**config.mk**
```make
export PLATFORM = ihp-sg13g2
export DESIGN_NAME = operand_collect_regs
export DESIGN_NICKNAME = d
export VERILOG_FILES = /design/src/rtl/operand_pkg.sv /design/src/rtl/operand_fifo.sv /design/src/rtl/operand_collect_regs.sv
export SDC_FILE = /design/constraint.sdc
export NUM_CORES = 1
export LEC_CHECK = 0
export ABC_CLOCK_PERIOD_IN_PS = 1300
export BUFFER_PORTS_ARGS = -buffer_cell sg13g2_buf_2
export CAP_MARGIN = 10
export CORE_ASPECT_RATIO = 0.75
export CORE_MARGIN = 35
export CORE_UTILIZATION = 51
export DETAILED_ROUTE_END_ITERATION = 12
export PLACE_DENSITY = 0.85
export SLEW_MARGIN = 20
export SYNTH_ARGS = -nofsm -noshare
export SYNTH_HDL_FRONTEND = slang
export SYNTH_SLANG_ARGS = --single-unit
```
**constraint.sdc**
```tcl
create_clock -name clk -period 1.3 [get_ports clk]
set_input_delay 0.195 -clock clk [delete_from_list [all_inputs] [get_ports clk]]
set_output_delay 0.195 -clock clk [all_outputs]
set_load 0.005 [all_outputs]
```
**src/rtl/operand_pkg.sv**
```systemverilog
// Shared definitions for the operand collector: source-select codes and
// the occupancy-counter width helper.
package operand_pkg;

  localparam int SRC_RS  = 0;
  localparam int SRC_BUS = 1;
  localparam int SRC_PC  = 2;
  localparam int SRC_IMM = 3;

  // Occupancy runs 0..DEPTH inclusive, so one bit more than the pointer.
  function automatic int cnt_w(input int depth);
    return $clog2(depth) + 1;
  endfunction

endpackage

```
**src/rtl/operand_fifo.sv**
```systemverilog
// One operand channel: DEPTH-entry FIFO with registered storage and a
// head output that reads zero while empty.
module operand_fifo
  import operand_pkg::*;
#(
  parameter  int WIDTH = 32,
  parameter  int DEPTH = 2,
  localparam int CW    = cnt_w(DEPTH),
  localparam int PW    = $clog2(DEPTH)
) (
  input  logic             clk,
  input  logic             rst_n,
  input  logic             push_i,
  input  logic             pop_i,
  input  logic             flush_i,
  input  logic [WIDTH-1:0] wdata_i,
  output logic [WIDTH-1:0] head_o,
  output logic [CW-1:0]    count_o,
  output logic             full_o,
  output logic             empty_o,
  output logic             overflow_o
);

  logic [WIDTH-1:0] mem_q [DEPTH];
  logic [PW-1:0]    wr_ptr_q, wr_ptr_d;
  logic [PW-1:0]    rd_ptr_q, rd_ptr_d;
  logic [CW-1:0]    count_q, count_d;
  logic             do_push, do_pop;

  assign full_o  = (count_q == CW'(DEPTH));
  assign empty_o = (count_q == '0);

  // A full FIFO still accepts a write when the head leaves in the same cycle.
  assign do_pop     = pop_i & ~empty_o;
  assign do_push    = push_i & (~full_o | do_pop);
  assign overflow_o = push_i & full_o & ~do_pop;

  always_comb begin
    wr_ptr_d = wr_ptr_q;
    rd_ptr_d = rd_ptr_q;
    count_d  = count_q;
    if (flush_i) begin
      wr_ptr_d = '0;
      rd_ptr_d = '0;
      count_d  = '0;
    end else begin
      if (do_push) wr_ptr_d = wr_ptr_q + 1'b1;
      if (do_pop)  rd_ptr_d = rd_ptr_q + 1'b1;
      count_d = count_q + CW'(do_push) - CW'(do_pop);
    end
  end

  always_ff @(posedge clk or negedge rst_n) begin
    if (!rst_n) begin
      wr_ptr_q <= '0;
      rd_ptr_q <= '0;
      count_q  <= '0;
    end else begin
      wr_ptr_q <= wr_ptr_d;
      rd_ptr_q <= rd_ptr_d;
      count_q  <= count_d;
    end
  end

  always_ff @(posedge clk) begin
    if (do_push) mem_q[wr_ptr_q] <= wdata_i;
  end

  assign head_o  = empty_o ? '0 : mem_q[rd_ptr_q];
  assign count_o = count_q;

endmodule

```
**src/rtl/operand_collect_regs.sv**
```systemverilog
// Operand collector: per-channel source mux into a FIFO, joined valid/ready
// output, sticky channels that keep their head, and a sticky overflow flag.
module operand_collect_regs
  import operand_pkg::*;
#(
  parameter  int WIDTH   = 32,
  parameter  int NUM_CH  = 2,
  parameter  int NUM_SRC = 4,
  parameter  int DEPTH   = 2,
  localparam int SEL_W   = (NUM_SRC > 1) ? $clog2(NUM_SRC) : 1,
  localparam int CW      = cnt_w(DEPTH)
) (
  input  logic                            clk,
  input  logic                            reset,
  input  logic [NUM_CH*NUM_SRC*WIDTH-1:0] src_data,
  input  logic [NUM_CH*SEL_W-1:0]         sel,
  input  logic [NUM_CH-1:0]               en,
  input  logic [NUM_CH-1:0]               sticky,
  input  logic                            flush,
  output logic [NUM_CH-1:0]               full,
  output logic [NUM_CH*CW-1:0]            count,
  output logic [NUM_CH*WIDTH-1:0]         out_data,
  output logic                            out_valid,
  input  logic                            out_ready,
  output logic                            overflow
);

  logic [NUM_CH-1:0] empty;
  logic [NUM_CH-1:0] ovf_pulse;
  logic [NUM_CH-1:0] pop;
  logic              fire;
  logic              overflow_q;

  assign out_valid = ~|empty;
  assign fire      = out_valid & out_ready;
  assign pop       = {NUM_CH{fire}} & ~sticky;

  for (genvar c = 0; c < NUM_CH; c++) begin : g_ch
    logic [WIDTH-1:0] wdata;

    // Out-of-range selects fall through to zero.
    always_comb begin
      wdata = '0;
      for (int s = 0; s < NUM_SRC; s++) begin
        if (sel[c*SEL_W +: SEL_W] == SEL_W'(s))
          wdata = src_data[(c*NUM_SRC+s)*WIDTH +: WIDTH];
      end
    end

    operand_fifo #(
      .WIDTH (WIDTH),
      .DEPTH (DEPTH)
    ) u_fifo (
      .clk        (clk),
      .rst_n      (reset),
      .push_i     (en[c]),
      .pop_i      (pop[c]),
      .flush_i    (flush),
      .wdata_i    (wdata),
      .head_o     (out_data[c*WIDTH +: WIDTH]),
      .count_o    (count[c*CW +: CW]),
      .full_o     (full[c]),
      .empty_o    (empty[c]),
      .overflow_o (ovf_pulse[c])
    );
  end

  always_ff @(posedge clk or negedge reset) begin
    if (!reset)              overflow_q <= 1'b0;
    else if (flush)          overflow_q <= 1'b0;
    else if (|ovf_pulse)     overflow_q <= 1'b1;
  end

  assign overflow = overflow_q;

endmodule
```
==> impl_results.md, run 1 <==
* Worst IR Drop VDD at 0.02337 V
* Final Hold Viols at 0
* HP Start: en[0]
* Post-route DRC at 0
* FF-to-FF End: g_ch[0].u_fifo.mem_q[0][19]
* Largest net degree at the start of global routing at 17
* CTS sink cnt at between 100 and 150
* Compound-Gate Fraction of Synth Area at 5.193%
* Tot Pwr at 15.03 mW
* Placed Area at 0.01861 mm^2
* Vias in the first global route at between 6000 and 7000
* Clk buf depth at 3
* WL Metal3 at 15.93 mm
* Via count at 6516
* Final Critical Period at 1.253 ns
* GRT Total Usage at 9.020%
* CP Data Arrival Time at 1.06 ns
* Metal2 WL at 25.05 mm
* Post-synthesis xor/xnor area fraction at 0.2026%
* Worst skew pair latency at 0.36 ns
* Die Span X at 263.5 um
* Reg-to-reg slack, setup at 0.14 ns
* Routed WL per cell at 34.35 um
* Initial Util at 52.95%
* IO Count at 340
* CP max FO at 7
* Ys Warns at 1
* Max-slew headroom at 90.16%
* Core area at 0.02705 mm^2
* Final worst-path cycle share at 96.41%
* PD cells at 729.1 mW/mm^2
* Layout net count at 1469
* Post-synthesis register bit count at 137
* Primary FF master, synth: dfrbpq_1
* RSZ-0062 raised after global routing: true
* Area growth, synth to finish at 43.91%
* FF-to-FF Start: g_ch[1].u_fifo.count_o[0]
* Synth Cell Area at 0.01433 mm^2
* Final setup viols at 0
* CTS tree: done
* Max Slew Vio Count at 0
* Final ANT Viol Nets at 0
* Max cap viols at 0
* Metal4 routed WL at 515 um
* Startpoint types: flop
* # port buffers at 339
* Initial antenna violation count at 0
* Vias/cell at 5.394
* Failing checks: fanout limit
* Main combinational cell family by area after synthesis: multiplexers
* Measured slew at the worst slew-check pin at 0.2467 ns
* Mux contribution to synthesized area at 33.26%
* Critical Path End Type: output port
* Hold Crit Class: in -> reg
* N_taps at 0
* Library cells used by synthesis at 28
* Row count at 37
* Hold endpoint: overflow
* CTS Buf Count at 49
* Clock Skew at 0.008224 ns
* Sequential fraction of the synthesis area at between 40 and 50%
* Design area at 0.02062 mm^2
* Max-fanout violation count at 1
* Layout cell share with drive strength beyond 1 at around 40%
* Post-DP HPWL at 35.25 mm
* Overall overflow remaining after global route at 0
* Drt pass-1 iters at 4
* CP Data Required Time at around 1.1 ns
* Total Wirelength at 41.50 mm
* First-pass GRT wire length at 56.07 mm
* Mean area per synthesized cell at 22.32 um^2
* GPL Wtd Cong at 0.6016
* H-Tree Depth at 5
* Ant. Diodes at 0
* Reg clk slew, reported paths at roughly 0.020 ns
* Leakage at 589.2 nW
* Register-to-Register Path Depth at 7
* Worst hold stages at 3
* Kind of critical path: reg -> out
* Simple-gate area share of the yosys netlist at under 10%
* CTS Root Cell: buf_8
* Fmax at 797.8 MHz
* Die Area at 0.05670 mm^2
* Final hold slack at 0.09470 ns
* Die Y at 215.2 um
* Status: complete, but fails checks
* Post-Syn Instances at 642
* DRT iter0 DRCs at 363
-- sequential cells by signal (all words and copies together), names as in the netlist --
| register | count |
|---|---|
| g_ch.u_fifo.count_o | 4 |
| g_ch.u_fifo.wr_ptr_q | 2 |
| g_ch.u_fifo.rd_ptr_q | 2 |
| overflow | 1 |
| g_ch.u_fifo.mem_q | 128 |
-- critical path, cell delays in order, from the launching register on --
cell and delay, ns:
dfrbpq_2 0.20, buf_4 0.12, buf_4 0.11, nand2_1 0.06, a21oi_1 0.09, buf_2 0.11
-- how the worst max path moves through the flow --
stage | startpoint | end | slack, ns | cells past startpoint
floorplan | g_ch[0].u_fifo.count_o[0] | g_ch[1].u_fifo.mem_q[1][10] | 0.18 | 6
global placement | out_ready | g_ch[1].u_fifo.mem_q[0][1] | 0.12 | 7
detailed placement | out_ready | g_ch[1].u_fifo.mem_q[0][21] | 0.09 | 7
CTS | g_ch[1].u_fifo.count_o[0] | out_data[42] | -0.01 | 5
global route | g_ch[0].u_fifo.rd_ptr_q | out_data[0] | -0.03 | 5
finish | g_ch[0].u_fifo.rd_ptr_q | out_data[16] | 0.05 | 5
-- timing repair --
item,4_1_cts,5_1_grt
hold buffers,2,0
endpoints found under the hold margin,2,0
pin swaps,1,9
gates resized for setup,20,44
endpoints found under the setup margin,65,63
setup buffers,3,8
-- cell usage after synthesis (all sizes together), types with 6 or more instances --
master	n	area, um^2
inv	10	54.43
nor3	6	68.95
dfrbpq	137	6711
a21oi	72	664.1
nand2b	70	635.0
nand2	66	479.0
mux4	64	2439
buf	57	633.2
mux2	128	2326
nor2	8	58.06
-- area by class of cell --
| type | count | area, um^2 |
|---|---|---|
| Fill cell | 1112 | 6437 |
| Sequential cell | 137 | 6722 |
| Clock inverter | 9 | 48.99 |
| Timing Repair Buffer | 438 | 4349 |
| Multi-Input combinational cell | 437 | 7009 |
| Clock buffer | 49 | 1504 |
| Inverter | 10 | 54.43 |
| Tie cell | 128 | 929.0 |
-- metrics by stage --
stage                     std cells  worst slack (ns)  util (%)  TNS (ns)
after floorplan                 769            0.1778         -         0
after global placement         1138            0.1224     68.77         0
after detailed placement       1138           0.08901     68.77         0
after CTS                      1201          -0.01422     74.96  -0.06853
after global routing           1208          -0.02655     76.21   -0.1090
final                          1208           0.04663     76.21         0
-- report_power, final --
group          total (mW)  internal, mW  switching [mW]
Combinational        2.35          1.45           0.905
Clock                5.18          3.66            1.52
Sequential           7.50          7.10           0.396
-- layout by cell type, fill, tap and decap left out, types with 37 or more instances in the layout --
cell type    n
buf_2      364
dfrbpq_1   131
tiehi      128
mux2_1     126
nand2b_1    70
nand2_1     66
mux4_1      64
a21oi_1     55
buf_8       49
buf_1       37
-- cell families (layout without fill, tap and decap cells) --
logic type,Yosys count,in the layout
muxes,192,192
and+or+nand+nor,164,164
DFF,137,137
AOI/OAI and AO/OA,79,79
buffers and inverters,67,506
xor gates and xnor gates,2,2
other,1,128
-- metal layers --
| metal | vias up | GRT usage, % | share of wire [%] |
|---|---|---|---|
| Metal5 | - | 0 | 0 |
| Metal4 | 0 | 0.06111 | 1.2 |
| Metal3 | 94 | 13.02 | 38 |
| Metal2 | 2929 | 24.26 | 60 |
| Metal1 | 3493 | - | - |
No activity file was read; power rests on OpenSTA's default activity.
==> run 2: changes to the inputs <==
- ABC_AREA: default -> 1
- PLACE_DENSITY: 0.85 -> 0.84
==> run 2 against run 1 <==
  * The run ends with fanout limit, setup timing unresolved
  * Sequential share of layout area decreased by 1.8 points
  * Die area is 1.8% higher
  * Critical path depth is 7 higher
  * Global-route usage up 1.5 points
  * Cell count grew 38%
  * Sequential power shrank 2%
  * Worst hold slack got worse by 0.037 ns
  * Via count rose by 45%
  * Setup slack got worse by 0.090 ns
  * Utilization rose by 1.4 points
==> impl_results.md, run 2 <==
* GRT Total Usage at 10.52%
* Share of Yosys cell area claimed by the top area cell type at 45.68%
* Drt pass-1 iters at 5
* Final Critical Period at 1.343 ns
* Clock power share at about 35%
* Most common cell after layout, fill and taps aside: nand2_1
* Startpoint types: flop
* # port buffers at roughly 340
* Vias/cell at 5.658
* Fill cell total of the finished layout at 1221
* Post-DP HPWL at just under 40 mm
* Worst skew pair latency at ~0.36 ns
* Register-to-Register Path Depth at 12
* Clk buf depth at 3
* Synth area leader: dfrbpq_1
* Post-route DRC at 0
* Post-Syn Instances at 1073
* Area growth, synth to finish at 48.49%
* Sequential fraction of the synthesis area at approximately 46%
* Row count at 38
* First-pass GRT wire length at between 60 and 70 mm
* Worst Setup SP: g_ch[1].u_fifo.count_o[0]
* Final hold slack at 0.05800 ns
* Synth Cell Area at 0.01470 mm^2
* Fin util at 77.58%
* GPL Wtd Cong at 0.5914
* Kind of critical path: reg -> reg
* Final ANT Viol Nets at 0
* CP max FO at 7
* Die Span X at about 270 um
* Routed WL per cell at roughly 30 um
* Ant. Diodes at 0
* Combinational power share at 16.9%
* Layout cell share with drive strength beyond 1 at between 30% and 40%
* CTS sink cnt at 137
* Area of the multi-input gates at ~0.0070 mm^2
* Final Hold Viols at 0
* Failing checks: fanout limit, setup timing
* Top post-synthesis cells by count: 593 x nand2_1, 137 x dfrbpq_1, 128 x a22oi_1, 68 x a21oi_1, 51 x buf_1
* Core area at ~0.028 mm^2
* Overall overflow remaining after global route at 0
* Worst IR Drop VDD at 0.02402 V
* FF-to-FF Start: g_ch[1].u_fifo.count_o[0]
* IO Count at 340
* Largest register FFs at 128
* Crit path to: g_ch[0].u_fifo.mem_q[0][14]
* CTS Root Cell: buf_8
* FF-to-FF End: g_ch[0].u_fifo.mem_q[0][14]
* Switching Power at 3.283 mW
* Die Y at 217.0 um
* Reg clk slew, reported paths at around 0.030 ns
* Slack of the critical path at -0.04316 ns
* Die Area at around 0.058 mm^2
* Measured slew at the worst slew-check pin at 0.2542 ns
* Most frequent cell after synthesis: nand2_1
* Setup TNS at -0.2522 ns
* Final setup viols at 22
* Vias in the first global route at 9101
* CP Data Required Time at ~1.5 ns
* Largest Register: g_ch.u_fifo.mem_q
* CP Data Arrival Time at 1.58 ns
* Mean area per synthesized cell at around 14 um^2
* Synth area leaders: dfrbpq_1 46%, nand2_1 29%, a22oi_1 9.5%
* Post-synthesis register bit count at 137
* Largest net degree at the start of global routing at 17
* CTS tree: done
* Fmax at 744.5 MHz
* Primary FF master, synth: dfrbpq_1
* Reg-to-reg slack, setup at -0.04 ns
* DRT iter0 DRCs at roughly 680
* Most frequent cells in the layout: 536 x nand2_1, 365 x buf_2, 133 x dfrbpq_1
* Status: complete, but fails checks
* Ys Warns at 1
* Max-slew headroom at 89.86%
* PD cells at a little under 700 mW/mm^2
* Initial Util at 52.24%
* N_taps at 0
* Library cells used by synthesis at 21
* Leakage at about 580 nW
* Flop pwr share at 48.5%
* Clock Skew at between 0.008 and 0.009 ns
* Switching Fraction at 21.69%
* Hold Crit Class: in -> async
* Max cap viols at 0
* Max-fanout violation count at 1
* Final worst-path cycle share at 103.3%
* Pre-CTS WS at -0.04598 ns
* Register area at 0.006719 mm^2
* Cell internal pwr at 11.85 mW
* Layout net count at between 1500 and 2000
* Max Slew Vio Count at 0
* Initial antenna violation count at 0
* RSZ-0062 raised after global routing: true
* Critical Path End Type: flop
* CTS Buf Count at 49
* Total Wirelength at 51.32 mm
* H-Tree Depth at 5
* Via count at about 9400
[run 2: cell types whose count changed after synthesis, sizes merged, moves of 9 or more]
cell    change
inv         +9
nand2b     -69
buf        +27
nand2     +530
mux2      -128
mux4       -64
nor2       +11
a22oi     +128
[run 2: timing repair]
action / in CTS / in global routing
hold buffers: 1 / 0
hold endpoints to repair: 3 / 0
setup endpoints to repair: 72 / 185
gates cloned: 0 / 0
resized for setup: 53 / 177
setup buffers: 12 / 19
pin swaps: 4 / 9
[run 2: per-stage QoR]
stage,instance area [um^2],total power [mW],cells
2_1_floorplan,15620,8.487,1200
3_3_place_gp,18690,9.295,1582
3_5_place_dp,18700,9.398,1583
4_1_cts,20580,14.70,1654
5_1_grt,21820,15.64,1669
6_report,21820,15.14,1669
[run 2: how the worst min path moves through the flow]
stage                                 from                          end  cells after the start
4_1_cts                              reset      g_ch[1].u_fifo.wr_ptr_q                      1
2_1_floorplan                        flush                     overflow                      1
3_5_place_dp    g_ch[0].u_fifo.mem_q[0][5]   g_ch[0].u_fifo.mem_q[0][5]                      2
5_1_grt                              reset      g_ch[1].u_fifo.wr_ptr_q                      1
3_3_place_gp   g_ch[1].u_fifo.mem_q[0][19]  g_ch[1].u_fifo.mem_q[0][19]                      2
6_report                             reset      g_ch[1].u_fifo.wr_ptr_q                      1
[run 2: final cells by class]
class                      count  area share (%)
multi-input combinational    832           32.16
inverter                      19          0.7566
sequential                   137           30.79
clock inverter                 9          0.2245
timing repair buffer         495           24.93
clock buffer                  49           6.892
tie                          128           4.257
[run 2: critical path: stages (launching register included)]
cell and delay [ns]:
dfrbpq_2 0.20, nor2_2 0.06, buf_1 0.08, nor2_2 0.09
nand3_1 0.12, buf_1 0.10, nand2_2 0.04, nand3_1 0.10
buf_8 0.12, inv_8 0.04, buf_1 0.12, nand2_1 0.08
nand2_1 0.05
[run 2: kinds of logic after synthesis]
logic type / Yosys count / share of synthesized area [%]
other: 1 / 0.04940
AOI/OAI and AO/OA: 196 / 13.65
and+or+nand+nor: 636 / 31.83
DFF: 137 / 45.68
buffers and inverters: 103 / 8.793
[run 2: power by group through the flow]
| stage | combinational, mW | sequential [mW] | clock (mW) |
|---|---|---|---|
| 2_1_floorplan | 1.26 | 7.23 | 0 |
| 3_3_place_gp | 1.99 | 7.30 | 0 |
| 3_5_place_dp | 2.06 | 7.33 | 0 |
| 4_1_cts | 2.17 | 7.30 | 5.22 |
| 5_1_grt | 2.78 | 7.40 | 5.45 |
| 6_report | 2.56 | 7.34 | 5.23 |
[run 2: layer usage]
layer	part of all wire, %	routed length [um]	vias to the layer above	global-route usage [%]
Metal1	-	-	4686	-
Metal2	56	28870	4326	27.95
Metal3	39	19860	432	15.28
Metal4	5.1	2593	0	0.02188
Metal5	0	0	-	0
